<file path="src/rtl/alu_ctrl_pkg.sv">
// Shared constants for the multi-cycle ALU sequencer: opcodes, control-bit
// indices and the FSM state encoding.
package alu_ctrl_pkg;

    localparam int unsigned CTRL_W = 12;

    localparam logic [1:0] OP_ADD = 2'b00;
    localparam logic [1:0] OP_SUB = 2'b01;
    localparam logic [1:0] OP_MUL = 2'b10;
    localparam logic [1:0] OP_DIV = 2'b11;

    localparam int unsigned CB_LD_Q    = 0;
    localparam int unsigned CB_LD_M    = 1;
    localparam int unsigned CB_CLR_A   = 2;   // clears A and Q[-1]
    localparam int unsigned CB_XFER_QA = 3;
    localparam int unsigned CB_ADD     = 4;
    localparam int unsigned CB_SUB     = 5;
    localparam int unsigned CB_ASHR    = 6;   // arithmetic shift of A:Q:Q[-1]
    localparam int unsigned CB_LSHL    = 7;   // logical shift left of A:Q
    localparam int unsigned CB_SET_Q0  = 8;   // Q[0] <= ~a_sign
    localparam int unsigned CB_CNT_INC = 9;
    localparam int unsigned CB_OUT_A   = 10;
    localparam int unsigned CB_OUT_Q   = 11;

    typedef enum logic [3:0] {
        ST_IDLE   = 4'd0,
        ST_LDQ    = 4'd1,
        ST_LDM    = 4'd2,
        ST_DISP   = 4'd3,
        ST_ADDSUB = 4'd4,
        ST_MTEST  = 4'd5,
        ST_MSHR   = 4'd6,
        ST_DSHL   = 4'd7,
        ST_DOP    = 4'd8,
        ST_DSETQ  = 4'd9,
        ST_DCORR  = 4'd10,
        ST_OUTA   = 4'd11,
        ST_OUTQ   = 4'd12,
        ST_DONE   = 4'd13,
        ST_ERR    = 4'd14
    } state_e;

endpackage

</file>
<file path="src/rtl/alu_step_counter.sv">
// Iteration counter for the shift/add loops; flags the final iteration.
module alu_step_counter #(
    parameter int unsigned WIDTH = 8,
    parameter int unsigned CNT_W = 3
) (
    input  logic clk,
    input  logic rst_b,
    input  logic clr_i,
    input  logic inc_i,
    output logic last_o
);

    logic [CNT_W-1:0] cnt_q;

    // Counter register: clear has priority over increment.
    always_ff @(posedge clk or negedge rst_b) begin
        if (!rst_b) begin
            cnt_q <= '0;
        end else if (clr_i) begin
            cnt_q <= '0;
        end else if (inc_i) begin
            cnt_q <= cnt_q + CNT_W'(1);
        end
    end

    assign last_o = (cnt_q == CNT_W'(WIDTH - 1));

endmodule

</file>
<file path="src/rtl/alu_seq_ctrl.sv">
// Control sequencer for the A/Q/M ALU datapath: ADD, SUB, Booth MUL and
// non-restoring DIV, emitting one control bit per datapath action.
module alu_seq_ctrl
    import alu_ctrl_pkg::*;
#(
    parameter int unsigned WIDTH = 8
) (
    input  logic              clk,
    input  logic              rst_b,
    input  logic              start,
    input  logic [1:0]        op,
    input  logic              q0,
    input  logic              q_m1,
    input  logic              a_sign,
    input  logic              m_zero,
    output logic [CTRL_W-1:0] c,
    output logic              busy,
    output logic              finish,
    output logic              err
);

    localparam int unsigned CNT_W = $clog2(WIDTH);

    state_e     state_q, state_d;
    logic [1:0] op_q;
    logic       cnt_clr, cnt_inc, cnt_last;

    alu_step_counter #(
        .WIDTH (WIDTH),
        .CNT_W (CNT_W)
    ) u_cnt (
        .clk    (clk),
        .rst_b  (rst_b),
        .clr_i  (cnt_clr),
        .inc_i  (cnt_inc),
        .last_o (cnt_last)
    );

    // State register.
    always_ff @(posedge clk or negedge rst_b) begin
        if (!rst_b) begin
            state_q <= ST_IDLE;
        end else begin
            state_q <= state_d;
        end
    end

    // Opcode is captured only on acceptance so later op changes are ignored.
    always_ff @(posedge clk or negedge rst_b) begin
        if (!rst_b) begin
            op_q <= OP_ADD;
        end else if (state_q == ST_IDLE && start) begin
            op_q <= op;
        end
    end

    // Next-state and control decode; Mealy terms only in DISP/MTEST/DOP/DCORR.
    always_comb begin
        state_d = state_q;
        c       = '0;
        busy    = 1'b1;
        finish  = 1'b0;
        err     = 1'b0;
        cnt_clr = 1'b0;
        cnt_inc = 1'b0;
        case (state_q)
            ST_IDLE: begin
                busy = 1'b0;
                if (start) state_d = ST_LDQ;
            end
            ST_LDQ: begin
                c[CB_LD_Q] = 1'b1;
                state_d    = ST_LDM;
            end
            ST_LDM: begin
                c[CB_LD_M]  = 1'b1;
                c[CB_CLR_A] = 1'b1;
                cnt_clr     = 1'b1;
                state_d     = ST_DISP;
            end
            ST_DISP: begin
                case (op_q)
                    OP_ADD, OP_SUB: begin
                        c[CB_XFER_QA] = 1'b1;
                        state_d       = ST_ADDSUB;
                    end
                    OP_MUL:  state_d = ST_MTEST;
                    default: state_d = m_zero ? ST_ERR : ST_DSHL;
                endcase
            end
            ST_ADDSUB: begin
                if (op_q == OP_SUB) c[CB_SUB] = 1'b1;
                else                c[CB_ADD] = 1'b1;
                state_d = ST_OUTA;
            end
            ST_MTEST: begin
                case ({q0, q_m1})
                    2'b01:   c[CB_ADD] = 1'b1;
                    2'b10:   c[CB_SUB] = 1'b1;
                    default: ;
                endcase
                state_d = ST_MSHR;
            end
            ST_MSHR: begin
                c[CB_ASHR]    = 1'b1;
                c[CB_CNT_INC] = 1'b1;
                if (cnt_last) begin
                    state_d = ST_OUTA;
                end else begin
                    cnt_inc = 1'b1;
                    state_d = ST_MTEST;
                end
            end
            ST_DSHL: begin
                c[CB_LSHL] = 1'b1;
                state_d    = ST_DOP;
            end
            ST_DOP: begin
                if (a_sign) c[CB_ADD] = 1'b1;
                else        c[CB_SUB] = 1'b1;
                state_d = ST_DSETQ;
            end
            ST_DSETQ: begin
                c[CB_SET_Q0]  = 1'b1;
                c[CB_CNT_INC] = 1'b1;
                if (cnt_last) begin
                    state_d = ST_DCORR;
                end else begin
                    cnt_inc = 1'b1;
                    state_d = ST_DSHL;
                end
            end
            ST_DCORR: begin
                if (a_sign) c[CB_ADD] = 1'b1;
                state_d = ST_OUTA;
            end
            ST_OUTA: begin
                c[CB_OUT_A] = 1'b1;
                state_d     = op_q[1] ? ST_OUTQ : ST_DONE;
            end
            ST_OUTQ: begin
                c[CB_OUT_Q] = 1'b1;
                state_d     = ST_DONE;
            end
            ST_DONE: begin
                finish  = 1'b1;
                state_d = ST_IDLE;
            end
            ST_ERR: begin
                finish  = 1'b1;
                err     = 1'b1;
                state_d = ST_IDLE;
            end
            default: begin
                busy    = 1'b0;
                state_d = ST_IDLE;
            end
        endcase
    end

endmodule
</file>
<file path="config.mk">
export PLATFORM = ihp-sg13g2
export DESIGN_NAME = alu_seq_ctrl
export DESIGN_NICKNAME = d
export VERILOG_FILES = /design/src/rtl/alu_ctrl_pkg.sv /design/src/rtl/alu_step_counter.sv /design/src/rtl/alu_seq_ctrl.sv
export SDC_FILE = /design/constraint.sdc
export NUM_CORES = 1
export LEC_CHECK = 0
export BUFFER_PORTS_ARGS = -buffer_cell sg13g2_buf_2
export CORE_AREA = 20 20 83 86
export CTS_CLUSTER_DIAMETER = 60
export DETAILED_ROUTE_END_ITERATION = 8
export DIE_AREA = 0 0 103 106
export GPL_TIMING_DRIVEN = 1
export SYNTH_ARGS = -nofsm -noshare
export SYNTH_HDL_FRONTEND = slang
export SYNTH_HIERARCHICAL = 1
export SYNTH_SLANG_ARGS = --single-unit
export TNS_END_PERCENT = 10
</file>
<file path="constraint.sdc">
create_clock -name clk -period 3.6 [get_ports clk]
set_clock_uncertainty 0.1 [all_clocks]
set_input_delay 0 -clock clk [delete_from_list [all_inputs] [get_ports clk]]
set_output_delay 0 -clock clk [all_outputs]
set_load 0.05 [all_outputs]
</file>
==> results.toml, run 1 <==
[clocking]
tritoncts = "done"
cts_root_buffer = "buf_2"
clkSlewWorstSetupHoldPaths_ns = 0.06
post-cts-setup-buffers = 0
clk_latency_ns = 0.16
cts_buffer_depth = 2
htree_levels = 1
cts_sinks = 9
cts_inserted_buffers = 3

[synthesis]
yosysSeqAreaShare = 0.341
synthCells = 92
synth_area_mm2 = 0.00129
yosysTopAreaCellShare = 0.341
synth_seq_cells = 9
synth_warnings = 4
synth_nets = 101
synth.area.top_cells = "dfrbpq_1, o21ai_1, nor2b_1"
synth_area_leader_cell = "dfrbpq_1"
avgSynthCellArea_um2 = 14.0
ys_types = 29
synthFlopType = "dfrbpq_1"
synth.top_cells.by_count = "dfrbpq_1, o21ai_1, nor2b_1"

[timing]
maxSlewViolCount = 0
fin_tns_setup_ns = 0
worst_slew_pin_slew_ns = 0.239
timing.final.crit_share = 0.430
finalSetupViolCount = 0
relSlewSlack = 0.905
fanout_violations = 0
timing.final.hold_violations = 0
fmax_mhz = 646
min_period_ns = 1.55
rsz0062_at_grt = "false"
layout_setup_ws_ns = 2.05

[worst_setup_path]
cp_slowest_cell = "dlygate4sd3_1"
cp_max_fo = 8
cp.arrival_ns = 1.50
required_ns = 3.55
crit_chain = "buf_1 > buf_1 > nor4_2 > nand2_2 > mux2_1 > dlygate4sd3_1"
cp_slowest_stage_delay_ns = 0.38
worstSetupStartpointType = "flop"
cp_common_cell = "buf_1"
critPathKind = "flop to flop"
worstSetupEndpointType = "flop"

[hold_path]
hold_path.class = "primary input to primary output"

[pwr]
p_leak_nw = 145
power_w = 0.000657
power_density_mw_per_mm2 = 413
vdd_ir_drop_max_v = 0.00137

[placed_design]
dp_hpwl_mm = 2.25
portBuffers = 23
place_ws_ns = 2.22
globalplace.congestion = 0.496

[route]
avgViaCountPerCell = 5.44
post-route-drc-count = 0
wl_per_cell_um = 22.1
routed_wl_mm = 2.78
firstDrtPassIters = 4
drt_iter0_drc = 42
ant_nets = 0
detailroute.via_count = 686

[global_route]
grt_pass1_wl_mm = 4.48
grt_pass1_vias = 715
antenna_found_initial = 0
grt_usage = 0.0382
grt.overflow.total = 0
grt_max_degree = 9

[final_layout]
n_antenna_cell = 0
utilization = 0.421
syn_to_final_growth_pct = 23.0
drive_above_1_share = 0.238
fill_cells = 238
num-nets-final = 136

[die]
rows = 16
core_area_mm2 = 0.00377
die_y_um = 106
taps = 0
io_pins = 24
dieArea_mm2 = 0.0109
fp.dieW_um = 103
start_util = 0.342

[job]
maxCapViolations = 0

[status]
status = "finished, final reports clean"
==> power breakdown <==
group	total, W	switching [W]	internal (W)
Combinational	0.000376	0.000226	0.000149
Sequential	0.000241	0.0000339	0.000207
Clock	0.0000399	0.0000224	0.0000174
==> layout by cell type (no fill, tap or decap), types with 2 or more instances in the layout <==
master         count
nand2_1            4
buf_1              7
inv_1              6
dfrbpq_1           9
xor2_1             2
a22oi_1            3
buf_2             26
nand3_1            4
nor2b_1            8
and2_1             6
dlygate4sd3_1      7
nand2b_1           5
nor2_1             7
o21ai_1            9
a21oi_1            7
xnor2_1            2
mux2_1             3
==> flip-flops by register name (all words and copies together) (netlist names) <==
register	flops
state_q	4
u_cnt/cnt_q	3
op_q	2
==> critical path: cells and delay by family, from the launching register on <==
| kind | cells | cell delay, ns |
|---|---|---|
| buffers and inverters | 3 | 0.69 |
| DFF | 1 | 0.19 |
| and+or+nand+nor | 2 | 0.33 |
| muxes | 1 | 0.14 |
==> path summary, 6_finish.rpt <==
kind,startpoint,endpoint,slack [ns],depth (start not counted)
max,state_q[0]$_DFFE_PN0P_,op_q[0]$_DFFE_PN0P_,2.05,6
min,q0,c[4],0.22,4
max reg2reg,state_q[0]$_DFFE_PN0P_,op_q[0]$_DFFE_PN0P_,2.05,6
min reg2reg,op_q[0]$_DFFE_PN0P_,state_q[1]$_DFFE_PN0P_,0.24,2
max in group asynchronous,rst_b,state_q[2]$_DFFE_PN0P_,2.84,3
min in group asynchronous,rst_b,op_q[0]$_DFFE_PN0P_,0.26,2
==> area by class of cell <==
type,count,area (µm²),share of cell area
multi-input combinational,71,715,0.450
sequential,9,441,0.277
clock inverter,1,5.44,0.00342
timing repair buffer,37,374,0.235
inverter,5,27.2,0.0171
clock buffer,3,27.2,0.0171
==> repair_timing <==
action / in CTS / in global routing
hold endpoints to repair: 5 / 0
resized for setup: 0 / 0
hold buffers: 7 / 0
==> routing by layer <==
metal   GRT usage  routed length, µm
Metal5          0                  0
Metal3     0.0556               1140
Metal4          0                 35
Metal2      0.105               1610
==> through the flow <==
step | hold slack [ns] | instances | instance area, µm²
floorplan | -0.00299 | 92 | 1290
global placement | 0.0649 | 115 | 1440
detailed placement | 0.0669 | 115 | 1440
CTS | 0.223 | 126 | 1590
global route | 0.240 | 126 | 1590
finish | 0.221 | 126 | 1590
==> kinds of logic (layout without fill, tap and decap cells) <==
kind of cell,after synthesis,after routing,share of synthesized area
AOI/OAI and AO/OA,19,19,0.138
xor gates and xnor gates,4,4,0.0449
buffers and inverters,12,46,0.105
DFF,9,9,0.341
muxes,3,3,0.0421
and+or+nand+nor,45,45,0.329
Power figures use the tool's default switching activity.
==> inputs of run 2 (changes only) <==
==> constraint.sdc (replaced) <==
create_clock -name clk -period 1.5 [get_ports clk]
set_clock_uncertainty 0.1 [all_clocks]
set_input_delay 0 -clock clk [delete_from_list [all_inputs] [get_ports clk]]
set_output_delay 0 -clock clk [all_outputs]
set_load 0.05 [all_outputs]
==> run 2 against run 1 <==
Sequential share of layout area is 0.48 points higher. Clock power up 130%. Global-route usage down 0.25 points. Combinational power grew 140%. Register-to-register slack got worse by 1.9 ns. Setup slack lost 1.9 ns. First-iteration DRC count down 14%. Sequential power is 140% higher. Via count down 2.9%. Largest power group unchanged. Highest routed layer unchanged.
==> results.toml, run 2 (synthesis results as in run 1) <==
[global_route]
grt_pass1_wl_mm = 4.18
grt_usage = 0.0357
grt.overflow.total = 0
antenna_found_initial = 0
grt_max_degree = 9
grt_pass1_vias = 654

[die]
io_pins = 24
start_util = 0.342
taps = 0
dieArea_mm2 = 0.0109
fp.dieW_um = 103
rows = 16
die_y_um = 106
core_area_mm2 = 0.00377

[timing]
layout_setup_ws_ns = 0.158
min_period_ns = 1.34
relSlewSlack = 0.911
fin_tns_setup_ns = 0
finalSetupViolCount = 0
timing.final.crit_share = 0.895
timing.final.hold_violations = 0
rsz0062_at_grt = "false"
maxSlewViolCount = 0
worst_slew_pin_slew_ns = 0.223
fmax_mhz = 745
fanout_violations = 0

[worst_setup_path]
cp_max_fo = 8
worstSetupStartpointType = "flop"
critPathKind = "flop to flop"
rrSetupSlack_ns = 0.16
required_ns = 1.43
worst-path-buf-inv = 0
cp_slowest_cell = "dfrbpq_1"
crit_family = "simple AND/OR/NAND/NOR gates"
worstSetupEndpointType = "flop"
r2r-start = "state_q[2]$_DFFE_PN0P_"
rr_endpoint = "u_cnt/cnt_q[2]$_DFFE_PN0P_"
cp_slowest_stage_delay_ns = 0.29
cp.arrival_ns = 1.28
rr_worst_depth = 7
crit_chain = "nand2b_1 > nor2_2 > or2_2 > nor2b_1 > nand3_1 > xor2_1 > nor2_1"

[hold_path]
hold_path.class = "flop to flop"
hold_start = "op_q[0]$_DFFE_PN0P_"
holdPathEnd = "state_q[1]$_DFFE_PN0P_"
whs_path_depth = 2

[placed_design]
globalplace.congestion = 0.496
portBuffers = 23
dp.cells = 115
dp_hpwl_mm = 2.34
place_ws_ns = 0.168
placed_area_mm2 = 0.00145

[clocking]
cts_inserted_buffers = 3
cts_root_buffer = "buf_2"
clkSlewWorstSetupHoldPaths_ns = 0.06
htree_levels = 1
cts_buffer_depth = 2
clk_latency_ns = 0.16
tritoncts = "done"
cts_sinks = 9

[final_layout]
register_area_um2 = 441
fill_cells = 250
largest-register = "state_q"
largest_reg_flops = 4
drive_above_1_share = 0.258
reg.largest.list = "state_q (4), u_cnt/cnt_q (3), op_q (2)"
instances_no_fill = 124
syn_to_final_growth_pct = 20.9
mostFrequentLayoutCells = "buf_2, o21ai_1, dfrbpq_1"
final_common_cell = "buf_2"
multi_input_area_um2 = 720
design_area_mm2 = 0.00156
utilization = 0.414
num-nets-final = 134
n_antenna_cell = 0

[pwr]
p_leak_nw = 144
power_density_mw_per_mm2 = 997
vdd_ir_drop_max_v = 0.00391

[route]
drt-metal2-wl_mm = 1.76
wl_per_cell_um = 22.9
firstDrtPassIters = 3
ant_nets = 0
detailroute.via_count = 666
avgViaCountPerCell = 5.37
wl_metal3_mm = 1.04
routed-wl-metal4_um = 36
drt_iter0_drc = 36
routed_wl_mm = 2.84
post-route-drc-count = 0

[job]
maxCapViolations = 0

[status]
status = "finished, final reports clean"
==> run 2: worst max-delay path by stage <==
stage                           start                    endpoint  depth (start not counted)
6_report       state_q[2]$_DFFE_PN0P_  u_cnt/cnt_q[2]$_DFFE_PN0P_                          7
5_1_grt        state_q[2]$_DFFE_PN0P_  u_cnt/cnt_q[2]$_DFFE_PN0P_                          7
4_1_cts        state_q[2]$_DFFE_PN0P_  u_cnt/cnt_q[2]$_DFFE_PN0P_                          7
3_5_place_dp   state_q[2]$_DFFE_PN0P_  u_cnt/cnt_q[2]$_DFFE_PN0P_                          7
3_3_place_gp   state_q[2]$_DFFE_PN0P_  u_cnt/cnt_q[2]$_DFFE_PN0P_                          7
2_1_floorplan  state_q[3]$_DFFE_PN0P_  u_cnt/cnt_q[2]$_DFFE_PN0P_                          7
==> run 2: tightest hold or removal path, stage by stage (launching register included) <==
cell	delay, ns
dfrbpq_1	0.21
inv_1	0.04
o21ai_1	0.06
==> run 2: metrics by stage <==
stage	power [W]	hold slack, ns
floorplan	0.00132	-0.00299
global placement	0.00144	0.0647
finish	0.00156	0.245
detailed placement	0.00146	0.0653
global route	0.00165	0.242
CTS	0.00157	0.253
==> run 2: report_power, final <==
| part | switching (W) | internal [W] | total, W |
|---|---|---|---|
| clock network | 0.0000508 | 0.0000417 | 0.0000926 |
| registers | 0.0000778 | 0.000497 | 0.000575 |
| logic | 0.000558 | 0.000331 | 0.000890 |
==> run 2: final cells by class <==
type | count | area share
Sequential cell | 9 | 0.282
Multi-Input combinational cell | 71 | 0.461
Timing Repair Buffer | 35 | 0.218
Clock inverter | 1 | 0.00348
Clock buffer | 3 | 0.0174
Inverter | 5 | 0.0174
==> run 2: per-layer routing <==
layer,track usage,share of wire
Metal5,0,0
Metal4,0,0.013
Metal2,0.103,0.62
Metal3,0.0481,0.37
==> run 2: timing repair <==
action                                 in CTS  in global routing
setup buffers                               0                  0
endpoints found under the hold margin       5                  0
resized for setup                           0                  0
hold buffers                                5                  0
==> inputs of run 3 (changes only) <==
==> constraint.sdc (replaced) <==
create_clock -name clk -period 1.5 [get_ports clk]
set_clock_uncertainty 0.1 [all_clocks]
set_input_delay 0.15 -clock clk [delete_from_list [all_inputs] [get_ports clk]]
set_output_delay 0.15 -clock clk [all_outputs]
set_load 0.05 [all_outputs]
==> run 3 against run 2 <==
Clock power up 2.9%. Power is 0.33% lower. Sequential power fell by 0.7%. Global-route usage increased by 0.096 points. Die area is the same. Setup slack got worse by 0.0086 ns. Routed wire length shrank 4.2%. Combinational power down 0.6%.
==> results.toml, run 3 (synthesis results as in run 1) <==
[worst_setup_path]
cp_max_fo = 7
cp_slowest_stage_delay_ns = 0.21
cp_slowest_cell = "dfrbpq_1"
worstSetupStartpointType = "flop"
cp-startpoint = "state_q[2]$_DFFE_PN0P_"
worstSetupEndpointType = "primary output"
worst-path-buf-inv = 2
cp.depth = 6
rr_endpoint = "u_cnt/cnt_q[2]$_DFFE_PN0P_"
crit_chain = "buf_2 > nor2b_2 > nand4_1 > o21ai_1 > nor2b_1 > buf_2"
crit_path_end = "c[5]"
required_ns = 1.25
rr_worst_depth = 7
r2r-start = "state_q[3]$_DFFE_PN0P_"
crit_family = "simple AND/OR/NAND/NOR gates"
cp_common_cell = "buf_2"
critPathKind = "flop to primary output"
rrSetupSlack_ns = 0.18
cp.arrival_ns = 1.10

[placed_design]
dp.cells = 116
portBuffers = 23
globalplace.congestion = 0.495
dp_hpwl_mm = 2.23

[route]
post-route-drc-count = 0
routed_wl_mm = 2.72
detailroute.via_count = 666
avgViaCountPerCell = 5.55
drt_iter0_drc = 65
ant_nets = 0
wl_per_cell_um = 22.6
firstDrtPassIters = 4

[pwr]
pwr-share-comb = 0.570
internal-power_w = 0.000877
power_w = 0.00155
p_leak_nw = 147
power_switching_w = 0.000674
power_density_mw_per_mm2 = 1040
vdd_ir_drop_max_v = 0.00443
switching_share = 0.435
p_seq_frac = 0.368
clock_power_share = 0.061

[timing]
fmax_mhz = 740
rsz0062_at_grt = "false"
timing.final.hold_violations = 0
timing.final.crit_share = 0.900
min_period_ns = 1.35
worst_slew_pin_slew_ns = 0.245
relSlewSlack = 0.902
fanout_violations = 0
finalSetupViolCount = 0
maxSlewViolCount = 0
fin_tns_setup_ns = 0

[clocking]
cts_buffer_depth = 2
cts_inserted_buffers = 3
htree_levels = 1
clkSlewWorstSetupHoldPaths_ns = 0.06
cts_root_buffer = "buf_2"
cts_hold_buf = 0
tritoncts = "done"
clk_latency_ns = 0.16
cts_sinks = 9

[die]
core_area_mm2 = 0.00377
start_util = 0.342
dieArea_mm2 = 0.0109
rows = 16
die_y_um = 106
taps = 0
io_pins = 24
fp.dieW_um = 103

[final_layout]
register_area_um2 = 441
reg.largest.list = "state_q (4), u_cnt/cnt_q (3), op_q (2)"
drive_above_1_share = 0.292
n_antenna_cell = 0
mostFrequentLayoutCells = "buf_2, o21ai_1, dfrbpq_1"
syn_to_final_growth_pct = 15.7
utilization = 0.396
final_common_cell = "buf_2"
largest-register = "state_q"
largest_reg_flops = 4
instances_no_fill = 120
num-nets-final = 130
fill_cells = 253
multi_input_area_um2 = 724

[job]
maxCapViolations = 0

[global_route]
grt_max_degree = 9
grt_pass1_vias = 674
grt.overflow.total = 0
grt_pass1_wl_mm = 4.28
antenna_found_initial = 0
grt_usage = 0.0367

[hold_path]
hold_path.class = "primary input to async pin"

[status]
status = "finished, final reports clean"
-- run 3: layout make-up --
type	instances	area share
Inverter	5	0.0182
Multi-Input combinational cell	71	0.484
Sequential cell	9	0.295
Clock inverter	1	0.00364
Timing Repair Buffer	31	0.181
Clock buffer	3	0.0182
-- run 3: layer usage --
layer | wire length [µm] | global-route usage | vias up
Metal5 | 0 | 0 | -
Metal4 | 55 | 0 | 0
Metal3 | 1050 | 0.0540 | 11
Metal2 | 1610 | 0.0998 | 287
Metal1 | - | - | 368
-- run 3: power groups by stage --
stage | Combinational (W) | Sequential [W] | Clock, W
2_1_floorplan | 0.000749 | 0.000567 | 0
3_3_place_gp | 0.000877 | 0.000573 | 0
3_5_place_dp | 0.000878 | 0.000576 | 0
4_1_cts | 0.000884 | 0.000571 | 0.0000986
5_1_grt | 0.000970 | 0.000583 | 0.000107
6_report | 0.000885 | 0.000571 | 0.0000953
-- run 3: what timing repair did --
item	CTS	global route
resized for setup	0	3
setup buffers	0	0
setup endpoints to repair	0	3
-- run 3: worst min-delay path by stage --
stage	to	from	cells past startpoint	slack, ns
final	op_q[0]$_DFFE_PN0P_	rst_b	1	0.05
after global routing	op_q[0]$_DFFE_PN0P_	rst_b	1	0.03
after CTS	op_q[0]$_DFFE_PN0P_	rst_b	1	0.04
after detailed placement	op_q[0]$_DFFE_PN0P_	rst_b	1	0.22
after global placement	op_q[0]$_DFFE_PN0P_	rst_b	1	0.21
after floorplan	op_q[0]$_DFFE_PN0P_	rst_b	0	0.15
-- run 3: worst register-to-register path: stages (launching register included) --
cell      delay [ns]
dfrbpq_1        0.24
nor2b_2         0.18
and2_1          0.12
or2_2           0.08
nor2b_1         0.16
nand3_1         0.12
xor2_1          0.12
nor2_1          0.06
-- run 3: per-stage QoR --
step | setup WS (ns) | hold WS (ns) | area, µm²
after floorplan | 0.00198 | 0.147 | 1300
after global placement | 0.247 | 0.215 | 1460
after detailed placement | 0.232 | 0.215 | 1460
after CTS | 0.0652 | 0.0395 | 1490
after global routing | 0.0405 | 0.0270 | 1500
final | 0.149 | 0.0464 | 1500
